==> src/rtl/registrador_pkg.sv <==
// Shared constants for the shift-register controller: register mode encodings,
// operation encodings and the controller state type.
package registrador_pkg;

    // {ch1,ch0} values understood by the downstream 16-bit register
    localparam logic [1:0] HOLD   = 2'b00;
    localparam logic [1:0] LOAD   = 2'b01;
    localparam logic [1:0] SHIFT  = 2'b10;
    localparam logic [1:0] ROTATE = 2'b11;

    // modo_op encodings; 2'b11 behaves like MODO_CARGA
    localparam logic [1:0] MODO_CARGA     = 2'b00;
    localparam logic [1:0] MODO_DESLOCA   = 2'b01;
    localparam logic [1:0] MODO_ROTACIONA = 2'b10;

    typedef enum logic [1:0] {
        OCIOSO  = 2'b00,
        CARREGA = 2'b01,
        DESLOCA = 2'b10,
        FIM     = 2'b11
    } estado_t;

endpackage

==> src/rtl/controle_deslocamento_if.sv <==
// Request and register-control signals of the shift-register controller.
// The slave modport is the controller; the master modport is its requester/register side.
interface controle_deslocamento_if;

    logic        start;
    logic [15:0] dado;
    logic [1:0]  modo_op;
    logic [3:0]  qtd;
    logic        serial_in;
    logic        ch0;
    logic        ch1;
    logic        d;
    logic [15:0] bits;
    logic        ocupado;
    logic        pronto;

    modport slave (
        input  start, dado, modo_op, qtd, serial_in,
        output ch0, ch1, d, bits, ocupado, pronto
    );

    modport master (
        output start, dado, modo_op, qtd, serial_in,
        input  ch0, ch1, d, bits, ocupado, pronto
    );

endinterface

==> src/rtl/controle_deslocamento.sv <==
// Moore FSM that sequences a 16-bit shift register: one parallel load, then
// qtd shift/rotate cycles, then a one-cycle completion pulse.
module controle_deslocamento
    import registrador_pkg::*;
(
    input  logic                      clk,
    input  logic                      rst,
    controle_deslocamento_if.slave    bus
);

    estado_t     state_q, state_d;
    logic [15:0] dado_q, dado_d;
    logic [1:0]  modo_q, modo_d;
    logic [3:0]  qtd_q, qtd_d;
    logic [3:0]  cnt_q, cnt_d;

    logic        modo_movimenta;
    logic [1:0]  ch;

    always_ff @(posedge clk or posedge rst) begin
        if (rst) begin
            state_q <= OCIOSO;
            dado_q  <= '0;
            modo_q  <= '0;
            qtd_q   <= '0;
            cnt_q   <= '0;
        end else begin
            state_q <= state_d;
            dado_q  <= dado_d;
            modo_q  <= modo_d;
            qtd_q   <= qtd_d;
            cnt_q   <= cnt_d;
        end
    end

    assign modo_movimenta = (modo_q == MODO_DESLOCA) || (modo_q == MODO_ROTACIONA);

    always_comb begin
        state_d = state_q;
        dado_d  = dado_q;
        modo_d  = modo_q;
        qtd_d   = qtd_q;
        cnt_d   = cnt_q;
        unique case (state_q)
            OCIOSO: begin
                if (bus.start) begin
                    dado_d  = bus.dado;
                    modo_d  = bus.modo_op;
                    qtd_d   = bus.qtd;
                    state_d = CARREGA;
                end
            end
            CARREGA: begin
                if (modo_movimenta && (qtd_q != 4'd0)) begin
                    cnt_d   = qtd_q;
                    state_d = DESLOCA;
                end else begin
                    state_d = FIM;
                end
            end
            DESLOCA: begin
                // Leaving on the cycle the counter reads 1 gives exactly qtd cycles here
                cnt_d = cnt_q - 4'd1;
                if (cnt_q == 4'd1) begin
                    state_d = FIM;
                end
            end
            FIM: begin
                state_d = OCIOSO;
            end
            default: begin
                state_d = OCIOSO;
            end
        endcase
    end

    always_comb begin
        ch          = HOLD;
        bus.d       = 1'b0;
        bus.bits    = '0;
        bus.ocupado = 1'b0;
        bus.pronto  = 1'b0;
        unique case (state_q)
            CARREGA: begin
                ch          = LOAD;
                bus.bits    = dado_q;
                bus.ocupado = 1'b1;
            end
            DESLOCA: begin
                bus.ocupado = 1'b1;
                if (modo_q == MODO_DESLOCA) begin
                    ch    = SHIFT;
                    bus.d = bus.serial_in;
                end else begin
                    ch = ROTATE;
                end
            end
            FIM: begin
                bus.pronto = 1'b1;
            end
            default: begin
                ch = HOLD;
            end
        endcase
    end

    assign bus.ch0 = ch[0];
    assign bus.ch1 = ch[1];

endmodule

==> src/flat_wrapper.sv <==
// flat-port wrapper written by rule: the top's interface ports become plain ports
module controle_deslocamento_flat import registrador_pkg::*;
  (clk, rst, bus_start, bus_dado, bus_modo_op, bus_qtd, bus_serial_in, bus_ch0, bus_ch1, bus_d, bus_bits, bus_ocupado, bus_pronto);
  controle_deslocamento_if bus_i ();
  input  logic clk;
  input  logic rst;
  input wire logic [$bits(bus_i.start)-1:0] bus_start;
  input wire logic [$bits(bus_i.dado)-1:0] bus_dado;
  input wire logic [$bits(bus_i.modo_op)-1:0] bus_modo_op;
  input wire logic [$bits(bus_i.qtd)-1:0] bus_qtd;
  input wire logic [$bits(bus_i.serial_in)-1:0] bus_serial_in;
  output wire logic [$bits(bus_i.ch0)-1:0] bus_ch0;
  output wire logic [$bits(bus_i.ch1)-1:0] bus_ch1;
  output wire logic [$bits(bus_i.d)-1:0] bus_d;
  output wire logic [$bits(bus_i.bits)-1:0] bus_bits;
  output wire logic [$bits(bus_i.ocupado)-1:0] bus_ocupado;
  output wire logic [$bits(bus_i.pronto)-1:0] bus_pronto;
  assign bus_i.start = bus_start;
  assign bus_i.dado = bus_dado;
  assign bus_i.modo_op = bus_modo_op;
  assign bus_i.qtd = bus_qtd;
  assign bus_i.serial_in = bus_serial_in;
  assign bus_ch0 = bus_i.ch0;
  assign bus_ch1 = bus_i.ch1;
  assign bus_d = bus_i.d;
  assign bus_bits = bus_i.bits;
  assign bus_ocupado = bus_i.ocupado;
  assign bus_pronto = bus_i.pronto;
  controle_deslocamento u_core (.clk(clk), .rst(rst), .bus(bus_i));
endmodule
==> config.mk <==
export PLATFORM = ihp-sg13g2
export DESIGN_NAME = controle_deslocamento_flat
export DESIGN_NICKNAME = d
export VERILOG_FILES = /design/src/rtl/registrador_pkg.sv /design/src/rtl/controle_deslocamento_if.sv /design/src/rtl/controle_deslocamento.sv /design/src/flat_wrapper.sv
export SDC_FILE = /design/constraint.sdc
export NUM_CORES = 1
export LEC_CHECK = 0
export BUFFER_PORTS_ARGS = -buffer_cell sg13g2_buf_2
export CAP_MARGIN = 15
export CORE_MARGIN = 17
export CORE_UTILIZATION = 46
export CTS_BUF_LIST = sg13g2_buf_16
export DETAILED_ROUTE_END_ITERATION = 10
export GPL_TIMING_DRIVEN = 0
export MAX_ROUTING_LAYER = Metal4
export PLACE_DENSITY_LB_ADDON = 0.12
export SYNTH_ARGS = -nofsm -noshare
export SYNTH_HDL_FRONTEND = slang
export SYNTH_SLANG_ARGS = --single-unit
==> constraint.sdc <==
create_clock -name clk -period 0.8 [get_ports clk]
set_input_delay 0 -clock clk [delete_from_list [all_inputs] [get_ports clk]]
set_output_delay 0 -clock clk [all_outputs]
set_load 0.005 [all_outputs]
==> flow_results.xml, run 1 <==
<?xml version="1.0" encoding="UTF-8"?>
<metrics>
  <group name="run_status">
    <metric name="status" unit="">complete, but fails checks</metric>
    <metric name="failed_checks" unit="">setup timing</metric>
  </group>
  <group name="synth">
    <metric name="mappedNetlistNets" unit="">140</metric>
    <metric name="synth_area_leader_cell" unit="">sg13g2_dfrbpq_1</metric>
    <metric name="synth.distinct_cells" unit="">29</metric>
    <metric name="yosys_register_bits" unit="">28</metric>
    <metric name="post_synth_top_area_share" unit="%">56.0</metric>
    <metric name="syn_area_per_cell" unit="µm²">21.5</metric>
    <metric name="ys_warn_count" unit="">1</metric>
    <metric name="synth_seq_area_share" unit="%">56.0</metric>
    <metric name="netlist_instances" unit="">114</metric>
    <metric name="synth.area.top_cells" unit="">sg13g2_dfrbpq_1 56%, sg13g2_mux2_1 13%, sg13g2_and2_1 6.3%</metric>
    <metric name="netlist_area" unit="µm²">2450</metric>
  </group>
  <group name="detailed_routing">
    <metric name="remaining_drc_errors" unit="">0</metric>
    <metric name="wire_length_per_cell_after_detailed_routing" unit="µm">26.5</metric>
    <metric name="first_pass_iters" unit="">4</metric>
    <metric name="final_antenna_net_count" unit="">0</metric>
    <metric name="detailedRoute.firstIterationViolations" unit="">70</metric>
    <metric name="avgViaCountPerCell" unit="">5.50</metric>
    <metric name="finalWirelength" unit="µm">5400</metric>
    <metric name="via_count" unit="">1122</metric>
  </group>
  <group name="final_layout">
    <metric name="antenna_cells" unit="">0</metric>
    <metric name="stdcell_area" unit="µm²">3580</metric>
    <metric name="final_instance_count_excl_fillers" unit="">204</metric>
    <metric name="flow.area_growth_from_synthesis" unit="%">46.2</metric>
    <metric name="n_fill_cell" unit="">214</metric>
    <metric name="number_of_nets_in_the_finished_design" unit="">229</metric>
    <metric name="final_layout_size_suffix_gt1_share" unit="%">44.1</metric>
  </group>
  <group name="global_route">
    <metric name="maximum_number_of_pins_on_one_net_before_global_route_repair" unit="">9</metric>
    <metric name="grt_first_pass_wirelength" unit="µm">8160</metric>
    <metric name="first_global_vias" unit="">1219</metric>
    <metric name="gr-total-overflow" unit="">0</metric>
    <metric name="antenna_violations_before_repair" unit="">0</metric>
    <metric name="metal2_usage" unit="%">17.3</metric>
    <metric name="metal3_use_gr" unit="%">10.1</metric>
    <metric name="groute.layer.metal4.usage" unit="%">0</metric>
    <metric name="gr_busiest_metal" unit="">Metal2</metric>
    <metric name="global_route.usage.total" unit="%">9.23</metric>
  </group>
  <group name="job">
    <metric name="maxCapViolations" unit="">0</metric>
  </group>
  <group name="hold_path">
    <metric name="hp-class" unit="">input pin to register</metric>
    <metric name="whs_path_depth" unit="">3</metric>
    <metric name="min_from" unit="">bus_qtd[2]</metric>
    <metric name="holdPathEnd" unit="">u_core.qtd_q[2]</metric>
  </group>
  <group name="floorplan">
    <metric name="initial_core_util" unit="%">49.7</metric>
    <metric name="core_area" unit="µm²">4930</metric>
    <metric name="die_y" unit="µm">107</metric>
    <metric name="ios" unit="">47</metric>
    <metric name="die_area" unit="µm²">11400</metric>
    <metric name="fp-row-count" unit="">18</metric>
    <metric name="chipWidth" unit="µm">107</metric>
    <metric name="tap-cell-count" unit="">0</metric>
  </group>
  <group name="placement">
    <metric name="io_buffer_count" unit="">46</metric>
    <metric name="place_congestion" unit="">0.655</metric>
    <metric name="hpwl" unit="µm">3650</metric>
    <metric name="detailed_place.area" unit="µm²">2950</metric>
    <metric name="place_inst" unit="">170</metric>
  </group>
  <group name="setup_path">
    <metric name="critical_path.startpoint_type" unit="">register</metric>
    <metric name="arrival_time_reported_for_the_critical_path_endpoint" unit="ns">0.91</metric>
    <metric name="critPathMaxFanout" unit="">5</metric>
    <metric name="criticalPathCategory" unit="">register to register</metric>
    <metric name="timing.reg2reg.setup_slack" unit="ns">-0.1</metric>
    <metric name="reg2reg_depth" unit="">5</metric>
    <metric name="cp-end-kind" unit="">register</metric>
    <metric name="critical_path_required" unit="ns">0.81</metric>
    <metric name="critical_path.startpoint" unit="">u_core.state_q[1]</metric>
    <metric name="worstReg2RegEnd" unit="">u_core.dado_q[8]</metric>
    <metric name="worstReg2RegStart" unit="">u_core.state_q[1]</metric>
  </group>
  <group name="clock_tree">
    <metric name="cts-root-buf" unit="">sg13g2_buf_16</metric>
    <metric name="cts_tree" unit="">done</metric>
    <metric name="ctsHtreeMaxLevel" unit="">2</metric>
    <metric name="clock_tree.buffer_depth" unit="">2</metric>
    <metric name="numCtsBuffers" unit="">5</metric>
    <metric name="clkLatencyLatePin" unit="ns">0.13</metric>
    <metric name="post_cts_hold_buffer_count" unit="">0</metric>
    <metric name="clock-sinks" unit="">28</metric>
    <metric name="clkTransAtPathRegs" unit="ns">0.02</metric>
  </group>
  <group name="timing">
    <metric name="timing_hold_violations_final" unit="">0</metric>
    <metric name="timing.final.max_slew_violations" unit="">0</metric>
    <metric name="rsz0062_at_grt" unit="">yes</metric>
    <metric name="fin_hold_ws" unit="ns">0.0274</metric>
    <metric name="min_period_over_period" unit="%">112</metric>
    <metric name="post-route-min-period" unit="ns">0.898</metric>
    <metric name="clock_skew" unit="ns">0.000515</metric>
    <metric name="final_critical_path_setup_slack" unit="ns">-0.0981</metric>
    <metric name="timing_worst_slew_pin_value" unit="ns">0.243</metric>
    <metric name="max_slew_margin" unit="%">90.3</metric>
    <metric name="max_fanout_violation_count" unit="">0</metric>
    <metric name="setup_viol" unit="">44</metric>
    <metric name="maxClockFrequency" unit="MHz">1110</metric>
  </group>
  <group name="pwr">
    <metric name="power.ir.vdd_worst" unit="µV">11300</metric>
    <metric name="power" unit="mW">7.08</metric>
    <metric name="leakagePower" unit="nW">120</metric>
    <metric name="power-per-cell-area" unit="nW/µm²">1980</metric>
  </group>
</metrics>
## layer usage
layer,up-vias,wire length (µm)
Metal1,601,-
Metal2,494,3120
Metal3,27,2160
Metal4,0,119
Metal5,-,0
## layout by cell type, fill, tap and decap left out, drive strengths merged, types with 4 or more instances in the layout
cell type | Yosys | routed
nand2 | 4 | 4
buf | 5 | 92
inv | 4 | 7
nor3 | 5 | 5
nor2b | 4 | 4
o21ai | 5 | 5
and2 | 17 | 17
dfrbpq | 28 | 28
mux2 | 21 | 21
## synth_stat cells
cell             number
sg13g2_dfrbpq_1      28
sg13g2_mux2_1        18
sg13g2_and2_1        17
sg13g2_o21ai_1        5
sg13g2_inv_1          4
sg13g2_nand2_1        4
sg13g2_a21o_1         3
sg13g2_buf_8          3
sg13g2_mux2_2         3
sg13g2_nor2b_1        3
sg13g2_nor3_1         3
sg13g2_a22oi_1        2
sg13g2_nand2b_1       2
sg13g2_nor2_1         2
sg13g2_nor3_2         2
sg13g2_xnor2_1        2
sg13g2_a21oi_1        1
sg13g2_a221oi_1       1
sg13g2_and3_1         1
sg13g2_buf_2          1
sg13g2_buf_4          1
sg13g2_nand2b_2       1
sg13g2_nand4_1        1
sg13g2_nor2_2         1
sg13g2_nor2b_2        1
sg13g2_nor4_1         1
sg13g2_nor4_2         1
sg13g2_or2_1          1
sg13g2_or3_1          1
## stage by stage
stage / utilization [%] / TNS (ns) / worst slack, ns
after floorplan: - / -1.67 / -0.0891
after global placement: 58.3 / -7.04 / -0.167
after detailed placement: 59.7 / -13.21 / -0.590
after CTS: 70.8 / -4.97 / -0.157
after global routing: 72.7 / -5.19 / -0.165
final: 72.7 / -2.33 / -0.0981
## sequential cells by signal (all words and copies together) (netlist names)
signal / cells
u_core.state_q: 2
u_core.cnt_q: 4
u_core.qtd_q: 4
u_core.modo_q: 2
u_core.dado_q: 16
## final cells by class
cell class | count | area, µm² | area share (%)
plain buffers | 3 | 70.8 | 1.97
flip-flops and latches | 28 | 1380 | 38.6
inverters | 4 | 23.6 | 0.658
clock inverters | 3 | 16.3 | 0.456
multi-input cells | 77 | 982 | 27.4
repair buffers | 84 | 880 | 24.6
clock buffers | 5 | 227 | 6.33
## kinds of logic (layout without fill, tap and decap cells)
group	count (synthesis)	in the layout	share of synthesized area (%)
buf+inv	9	99	4.74
simple gates	42	42	17.1
compound gates	12	12	5.25
flops	28	28	56.0
xor+xnor	2	2	1.18
mux	21	21	15.8
## power by group
part / total, mW / internal, mW / switching [mW]
combinational: 2.55 / 1.61 / 0.942
clock: 1.32 / 0.922 / 0.399
sequential: 3.21 / 2.91 / 0.307
## worst max-delay path by stage
stage	end	slack (ns)	cells past startpoint
floorplan	u_core.qtd_q[3]	-0.09	5
global placement	u_core.modo_q[0]	-0.17	5
detailed placement	u_core.dado_q[14]	-0.59	7
CTS	u_core.dado_q[14]	-0.16	6
global route	u_core.dado_q[4]	-0.17	5
finish	u_core.dado_q[8]	-0.1	5
## repair_timing
item | in CTS | in global routing
resized for setup | 31 | 11
pin swaps | 8 | 7
endpoints found under the setup margin | 47 | 48
setup buffers | 21 | 8
## critical path, stage by stage (launching register included)
cell and delay, ns:
sg13g2_dfrbpq_2 0.19, sg13g2_nand2b_2 0.12, sg13g2_nor2_2 0.12, sg13g2_buf_8 0.11, sg13g2_buf_8 0.07, sg13g2_mux2_1 0.16
Power figures use the tool's default switching activity.
==> run 2, diff against run 1 <==
--- a/config.mk
+++ b/config.mk
@@ -7,7 +7,6 @@
 export LEC_CHECK = 0
 export BUFFER_PORTS_ARGS = -buffer_cell sg13g2_buf_2
 export CAP_MARGIN = 15
-export CORE_MARGIN = 17
 export CORE_UTILIZATION = 46
 export CTS_BUF_LIST = sg13g2_buf_16
 export DETAILED_ROUTE_END_ITERATION = 10
==> flow_results.xml, run 2 (synthesized netlist as in run 1, its figures left out) <==
<?xml version="1.0" encoding="UTF-8"?>
<metrics>
  <group name="run_status">
    <metric name="status" unit="">complete, but fails checks</metric>
    <metric name="failed_checks" unit="">setup timing</metric>
  </group>
  <group name="placement">
    <metric name="hpwl" unit="µm">3700</metric>
    <metric name="place_congestion" unit="">0.655</metric>
    <metric name="dpl_worst_slack" unit="ns">-0.580</metric>
    <metric name="place_inst" unit="">170</metric>
    <metric name="io_buffer_count" unit="">46</metric>
  </group>
  <group name="pwr">
    <metric name="power.net_switching" unit="mW">1.66</metric>
    <metric name="cellInternalPower" unit="mW">5.47</metric>
    <metric name="share_comb_of_total_power" unit="%">36.2</metric>
    <metric name="leakagePower" unit="nW">120</metric>
    <metric name="power_frac_seq" unit="%">45.2</metric>
    <metric name="power.ir.vdd_worst" unit="µV">19600</metric>
    <metric name="sw_share" unit="%">23.2</metric>
    <metric name="pwr-share-clk" unit="%">18.6</metric>
    <metric name="power-per-cell-area" unit="nW/µm²">1980</metric>
  </group>
  <group name="clock_tree">
    <metric name="ctsHtreeMaxLevel" unit="">2</metric>
    <metric name="cts_tree" unit="">done</metric>
    <metric name="clkLatencyLatePin" unit="ns">0.13</metric>
    <metric name="clock_tree.buffer_depth" unit="">2</metric>
    <metric name="post_cts_hold_buffer_count" unit="">0</metric>
    <metric name="numCtsBuffers" unit="">5</metric>
    <metric name="clkTransAtPathRegs" unit="ns">0.02</metric>
    <metric name="cts-root-buf" unit="">sg13g2_buf_16</metric>
    <metric name="clock-sinks" unit="">28</metric>
  </group>
  <group name="floorplan">
    <metric name="die_area" unit="µm²">11700</metric>
    <metric name="tap-cell-count" unit="">0</metric>
    <metric name="initial_core_util" unit="%">49.7</metric>
    <metric name="fp-row-count" unit="">18</metric>
    <metric name="chipWidth" unit="µm">108</metric>
    <metric name="core_area" unit="µm²">4930</metric>
    <metric name="ios" unit="">47</metric>
    <metric name="die_y" unit="µm">108</metric>
  </group>
  <group name="timing">
    <metric name="max_fanout_violation_count" unit="">0</metric>
    <metric name="clock_skew" unit="ns">0.00152</metric>
    <metric name="timing_hold_violations_final" unit="">0</metric>
    <metric name="post-route-min-period" unit="ns">0.910</metric>
    <metric name="timing_worst_slew_pin_value" unit="ns">0.248</metric>
    <metric name="setup_total_negative_slack" unit="ns">-4.01</metric>
    <metric name="max_slew_margin" unit="%">90.1</metric>
    <metric name="setup_viol" unit="">46</metric>
    <metric name="timing.final.max_slew_violations" unit="">0</metric>
    <metric name="maxClockFrequency" unit="MHz">1100</metric>
    <metric name="final_critical_path_setup_slack" unit="ns">-0.110</metric>
    <metric name="rsz0062_at_grt" unit="">yes</metric>
    <metric name="min_period_over_period" unit="%">114</metric>
  </group>
  <group name="detailed_routing">
    <metric name="final_antenna_net_count" unit="">0</metric>
    <metric name="via_count" unit="">1088</metric>
    <metric name="avgViaCountPerCell" unit="">5.44</metric>
    <metric name="wire_length_per_cell_after_detailed_routing" unit="µm">26.7</metric>
    <metric name="finalWirelength" unit="µm">5330</metric>
    <metric name="remaining_drc_errors" unit="">0</metric>
    <metric name="first_pass_iters" unit="">4</metric>
    <metric name="detailedRoute.firstIterationViolations" unit="">45</metric>
  </group>
  <group name="final_layout">
    <metric name="flow.area_growth_from_synthesis" unit="%">46.9</metric>
    <metric name="number_of_nets_in_the_finished_design" unit="">225</metric>
    <metric name="antenna_cells" unit="">0</metric>
    <metric name="final_layout_size_suffix_gt1_share" unit="%">44.5</metric>
    <metric name="reg_top3" unit="">u_core.dado_q (16), u_core.cnt_q (4), u_core.qtd_q (4)</metric>
    <metric name="layout_commonest_cell" unit="">sg13g2_buf_2</metric>
    <metric name="most_used_cells_in_the_layout_excluding_fill_and_tap_cells" unit="">50 x sg13g2_buf_2, 22 x sg13g2_dfrbpq_1, 21 x sg13g2_buf_1, 18 x sg13g2_mux2_1, 17 x sg13g2_and2_1</metric>
    <metric name="largest_reg_flops" unit="">16</metric>
    <metric name="top_register" unit="">u_core.dado_q</metric>
    <metric name="final_instance_count_excl_fillers" unit="">200</metric>
  </group>
  <group name="setup_path">
    <metric name="worstReg2RegStart" unit="">u_core.state_q[0]</metric>
    <metric name="critical-path-top-cell-by-count" unit="">sg13g2_buf_8</metric>
    <metric name="critical_path.startpoint_type" unit="">register</metric>
    <metric name="cp_num_buf_inv" unit="">5</metric>
    <metric name="crit_family" unit="">buffers and inverters</metric>
    <metric name="cp-end-kind" unit="">primary output</metric>
    <metric name="critical_path.startpoint" unit="">u_core.state_q[0]</metric>
    <metric name="arrival_time_reported_for_the_critical_path_endpoint" unit="ns">0.91</metric>
    <metric name="cpMaxStageDelayCell" unit="">sg13g2_dfrbpq_1</metric>
    <metric name="criticalPathCategory" unit="">register to primary output</metric>
    <metric name="critical_path_required" unit="ns">0.80</metric>
    <metric name="ordered_cell_list_for_the_critical_path" unit="">buf_8 &gt; buf_16 &gt; nor2b_2 &gt; buf_1 &gt; buf_8 &gt; and2_1 &gt; buf_2</metric>
    <metric name="max_stage_delay" unit="ns">0.18</metric>
    <metric name="critPathMaxFanout" unit="">7</metric>
  </group>
  <group name="hold_path">
    <metric name="hp-class" unit="">input pin to register</metric>
    <metric name="min_from" unit="">bus_qtd[2]</metric>
  </group>
  <group name="global_route">
    <metric name="maximum_number_of_pins_on_one_net_before_global_route_repair" unit="">9</metric>
    <metric name="gr-total-overflow" unit="">0</metric>
    <metric name="global_route.usage.total" unit="%">8.90</metric>
    <metric name="grt_first_pass_wirelength" unit="µm">8290</metric>
    <metric name="antenna_violations_before_repair" unit="">0</metric>
    <metric name="first_global_vias" unit="">1214</metric>
  </group>
  <group name="job">
    <metric name="maxCapViolations" unit="">0</metric>
  </group>
</metrics>
run 2: final cells by class:
cell class | count | area, µm²
clock inverter | 3 | 16.3
sequential | 28 | 1380
buffer | 4 | 79.8
multi-input combinational | 77 | 996
fill | 214 | 1330
timing repair buffer | 79 | 875
clock buffer | 5 | 227
inverter | 4 | 23.6
run 2: final timing paths:
check / slack (ns) / endpoint / cells after the start
min reg2reg: 0.32 / u_core.dado_q[3] / 1
max: -0.11 / bus_bits[15] / 7
max reg2reg: -0.11 / u_core.cnt_q[3] / 6
min in group asynchronous: 0.34 / u_core.dado_q[5] / 4
max in group asynchronous: 0.34 / u_core.cnt_q[1] / 4
min: 0.03 / u_core.qtd_q[2] / 3
run 2: power groups by stage:
stage                     Clock [mW]  Sequential (mW)  Combinational, mW
final                           1.33             3.22               2.58
after global routing            1.37             3.30               2.79
after CTS                       1.33             3.21               2.55
after detailed placement           0             3.18               1.85
after global placement             0             3.15               1.76
after floorplan                    0             3.09               1.33
run 2: metrics by stage:
step / hold WS [ns] / area (µm²) / util [%] / total power, mW
floorplan: 0.0622 / 2460 / - / 4.41
global placement: 0.163 / 2870 / 58.3 / 4.91
detailed placement: 0.168 / 2950 / 59.7 / 5.04
CTS: 0.0235 / 3580 / 72.6 / 7.09
global route: 0.0475 / 3600 / 73.0 / 7.46
finish: 0.0289 / 3600 / 73.0 / 7.13
run 2: repair_timing:
| item | CTS | global route |
|---|---|---|
| resized for setup | 37 | 5 |
| gates cloned | 0 | 0 |
| setup buffers | 19 | 5 |
| setup endpoints to repair | 48 | 47 |
| pin swaps | 14 | 9 |
run 2: tightest hold or removal path, stage by stage:
cell and delay [ns]:
sg13g2_buf_2 0.06, sg13g2_nand2_2 0.03, sg13g2_o21ai_1 0.04
run 2: metal layers:
layer / global-route usage [%] / up-vias / routed length, µm
Metal5: - / - / 0
Metal2: 17.2 / 472 / 3070
Metal1: - / 588 / -
Metal3: 9.11 / 28 / 2090
Metal4: 0.324 / 0 / 168
==> run 3, diff against run 2 <==
--- a/config.mk
+++ b/config.mk
@@ -11,6 +11,7 @@
 export CTS_BUF_LIST = sg13g2_buf_16
 export DETAILED_ROUTE_END_ITERATION = 10
 export GPL_TIMING_DRIVEN = 0
+export HOLD_SLACK_MARGIN = 0.08
 export MAX_ROUTING_LAYER = Metal4
 export PLACE_DENSITY_LB_ADDON = 0.12
 export SYNTH_ARGS = -nofsm -noshare
==> flow_results.xml, run 3 (synthesized netlist as in run 1, its figures left out) <==
<?xml version="1.0" encoding="UTF-8"?>
<metrics>
  <group name="timing">
    <metric name="rsz0062_at_grt" unit="">yes</metric>
    <metric name="final_critical_path_setup_slack" unit="ns">-0.143</metric>
    <metric name="max_fanout_violation_count" unit="">0</metric>
    <metric name="maxClockFrequency" unit="MHz">1060</metric>
    <metric name="post-route-min-period" unit="ns">0.943</metric>
    <metric name="setup_viol" unit="">47</metric>
    <metric name="clock_skew" unit="ns">0.00265</metric>
    <metric name="timing_hold_violations_final" unit="">0</metric>
    <metric name="max_slew_margin" unit="%">90.6</metric>
    <metric name="min_period_over_period" unit="%">118</metric>
    <metric name="timing_worst_slew_pin_value" unit="ns">0.237</metric>
    <metric name="fin_hold_ws" unit="ns">0.0844</metric>
    <metric name="timing.final.max_slew_violations" unit="">0</metric>
  </group>
  <group name="detailed_routing">
    <metric name="first_pass_iters" unit="">4</metric>
    <metric name="detailedRoute.firstIterationViolations" unit="">39</metric>
    <metric name="finalWirelength" unit="µm">5570</metric>
    <metric name="wire_length_per_cell_after_detailed_routing" unit="µm">25.2</metric>
    <metric name="via_count" unit="">1175</metric>
    <metric name="remaining_drc_errors" unit="">0</metric>
    <metric name="avgViaCountPerCell" unit="">5.32</metric>
    <metric name="final_antenna_net_count" unit="">0</metric>
  </group>
  <group name="final_layout">
    <metric name="n_fill_cell" unit="">183</metric>
    <metric name="final_layout_size_suffix_gt1_share" unit="%">40.3</metric>
    <metric name="top_register" unit="">u_core.dado_q</metric>
    <metric name="layout_commonest_cell" unit="">sg13g2_buf_2</metric>
    <metric name="most_used_cells_in_the_layout_excluding_fill_and_tap_cells" unit="">50 x sg13g2_buf_2, 22 x sg13g2_dfrbpq_1, 21 x sg13g2_buf_1, 21 x sg13g2_dlygate4sd3_1, 18 x sg13g2_mux2_1</metric>
    <metric name="number_of_nets_in_the_finished_design" unit="">246</metric>
    <metric name="reg_top3" unit="">u_core.dado_q (16), u_core.cnt_q (4), u_core.qtd_q (4)</metric>
    <metric name="antenna_cells" unit="">0</metric>
    <metric name="flow.area_growth_from_synthesis" unit="%">60.8</metric>
    <metric name="largest_reg_flops" unit="">16</metric>
  </group>
  <group name="floorplan">
    <metric name="tap-cell-count" unit="">0</metric>
    <metric name="ios" unit="">47</metric>
    <metric name="die_y" unit="µm">108</metric>
    <metric name="chipWidth" unit="µm">108</metric>
    <metric name="die_area" unit="µm²">11700</metric>
    <metric name="core_area" unit="µm²">4930</metric>
    <metric name="fp-row-count" unit="">18</metric>
    <metric name="initial_core_util" unit="%">49.7</metric>
  </group>
  <group name="setup_path">
    <metric name="worstReg2RegStart" unit="">u_core.state_q[0]</metric>
    <metric name="criticalPathCategory" unit="">register to primary output</metric>
    <metric name="arrival_time_reported_for_the_critical_path_endpoint" unit="ns">0.94</metric>
    <metric name="cp-end-kind" unit="">primary output</metric>
    <metric name="cpMaxStageDelayCell" unit="">sg13g2_dfrbpq_1</metric>
    <metric name="critical_path.startpoint_type" unit="">register</metric>
    <metric name="critPathMaxFanout" unit="">8</metric>
    <metric name="critical_path_required" unit="ns">0.80</metric>
    <metric name="ordered_cell_list_for_the_critical_path" unit="">buf_8 &gt; buf_16 &gt; nor2b_2 &gt; buf_2 &gt; buf_8 &gt; and2_1 &gt; buf_2</metric>
    <metric name="max_stage_delay" unit="ns">0.19</metric>
    <metric name="crit_family" unit="">buffers and inverters</metric>
    <metric name="critical_path.startpoint" unit="">u_core.state_q[0]</metric>
    <metric name="cp_num_buf_inv" unit="">5</metric>
  </group>
  <group name="global_route">
    <metric name="grt_first_pass_wirelength" unit="µm">8650</metric>
    <metric name="gr-total-overflow" unit="">0</metric>
    <metric name="first_global_vias" unit="">1300</metric>
    <metric name="maximum_number_of_pins_on_one_net_before_global_route_repair" unit="">9</metric>
    <metric name="global_route.usage.total" unit="%">9.13</metric>
    <metric name="antenna_violations_before_repair" unit="">0</metric>
  </group>
  <group name="hold_path">
    <metric name="hp-class" unit="">input pin to register</metric>
    <metric name="min_from" unit="">bus_dado[2]</metric>
  </group>
  <group name="placement">
    <metric name="io_buffer_count" unit="">46</metric>
    <metric name="dpl_worst_slack" unit="ns">-0.580</metric>
    <metric name="place_congestion" unit="">0.655</metric>
    <metric name="hpwl" unit="µm">3700</metric>
  </group>
  <group name="clock_tree">
    <metric name="clkLatencyLatePin" unit="ns">0.14</metric>
    <metric name="ctsHtreeMaxLevel" unit="">2</metric>
    <metric name="cts_tree" unit="">done</metric>
    <metric name="clock-sinks" unit="">28</metric>
    <metric name="cts-root-buf" unit="">sg13g2_buf_16</metric>
    <metric name="clkTransAtPathRegs" unit="ns">0.02</metric>
    <metric name="clock_tree.buffer_depth" unit="">2</metric>
    <metric name="numCtsBuffers" unit="">5</metric>
  </group>
  <group name="pwr">
    <metric name="leakagePower" unit="nW">108</metric>
    <metric name="power.ir.vdd_worst" unit="µV">11100</metric>
    <metric name="power-per-cell-area" unit="nW/µm²">1830</metric>
  </group>
  <group name="run_status">
    <metric name="status" unit="">complete, but fails checks</metric>
    <metric name="failed_checks" unit="">setup timing</metric>
  </group>
  <group name="job">
    <metric name="maxCapViolations" unit="">0</metric>
  </group>
</metrics>
==> run 3: cell count changes in the layout (fill, tap and decap cells not counted), sizes merged <==
cell,before,now
dlygate4sd3,0,21
==> run 3: power breakdown <==
group	internal (mW)	switching, mW
Sequential	2.90	0.314
Combinational	1.70	0.949
Clock	0.922	0.409
==> run 3: metrics by stage <==
stage	area (µm²)	setup TNS (ns)	instances	utilization [%]	power, mW
2_1_floorplan	2460	-1.67	114	-	4.41
3_3_place_gp	2870	-6.88	160	58.3	4.91
6_report	3940	-4.57	221	79.9	7.20
5_1_grt	3940	-6.69	221	79.9	7.52
4_1_cts	3920	-6.20	217	79.5	7.15
3_5_place_dp	2950	-14.13	170	59.7	5.04
==> run 3: worst paths after layout <==
| check | cells past startpoint | endpoint | slack [ns] |
|---|---|---|---|
| max | 7 | bus_bits[0] | -0.14 |
| min | 2 | u_core.dado_q[2] | 0.08 |
| max reg2reg | 6 | u_core.cnt_q[3] | -0.12 |
| min reg2reg | 1 | u_core.dado_q[14] | 0.32 |
| max in group asynchronous | 4 | u_core.dado_q[15] | 0.34 |
| min in group asynchronous | 4 | u_core.dado_q[5] | 0.35 |
==> run 3: timing repair <==
item | in CTS | in global routing
pin swaps | 14 | 9
resized for setup | 37 | 5
hold buffers | 21 | 0
setup endpoints to repair | 48 | 47
endpoints found under the hold margin | 21 | 0
setup buffers | 19 | 5
==> run 3: layout make-up <==
| type | count | area [µm²] | area share [%] |
|---|---|---|---|
| Clock buffer | 5 | 227 | 5.75 |
| Multi-Input combinational cell | 77 | 996 | 25.3 |
| Inverter | 4 | 23.6 | 0.598 |
| Sequential cell | 28 | 1380 | 35.1 |
| Timing Repair Buffer | 100 | 1220 | 30.9 |
| Clock inverter | 3 | 16.3 | 0.414 |
| Buffer | 4 | 79.8 | 2.02 |
==> run 3: worst reg2reg max path: cells and delay by family (launching register included) <==
| family | cells | stage delay (ns) |
|---|---|---|
| simple gates | 2 | 0.27 |
| flops | 1 | 0.18 |
| compound gates | 2 | 0.18 |
| buf+inv | 2 | 0.15 |
==> run 3: routing by layer <==
layer / routed length [µm] / share of wire [%] / GRT usage, %
Metal5: 0 / 0 / -
Metal2: 3390 / 61 / 18.1
Metal3: 2130 / 38 / 9.05
Metal4: 52 / 0.93 / 0.324
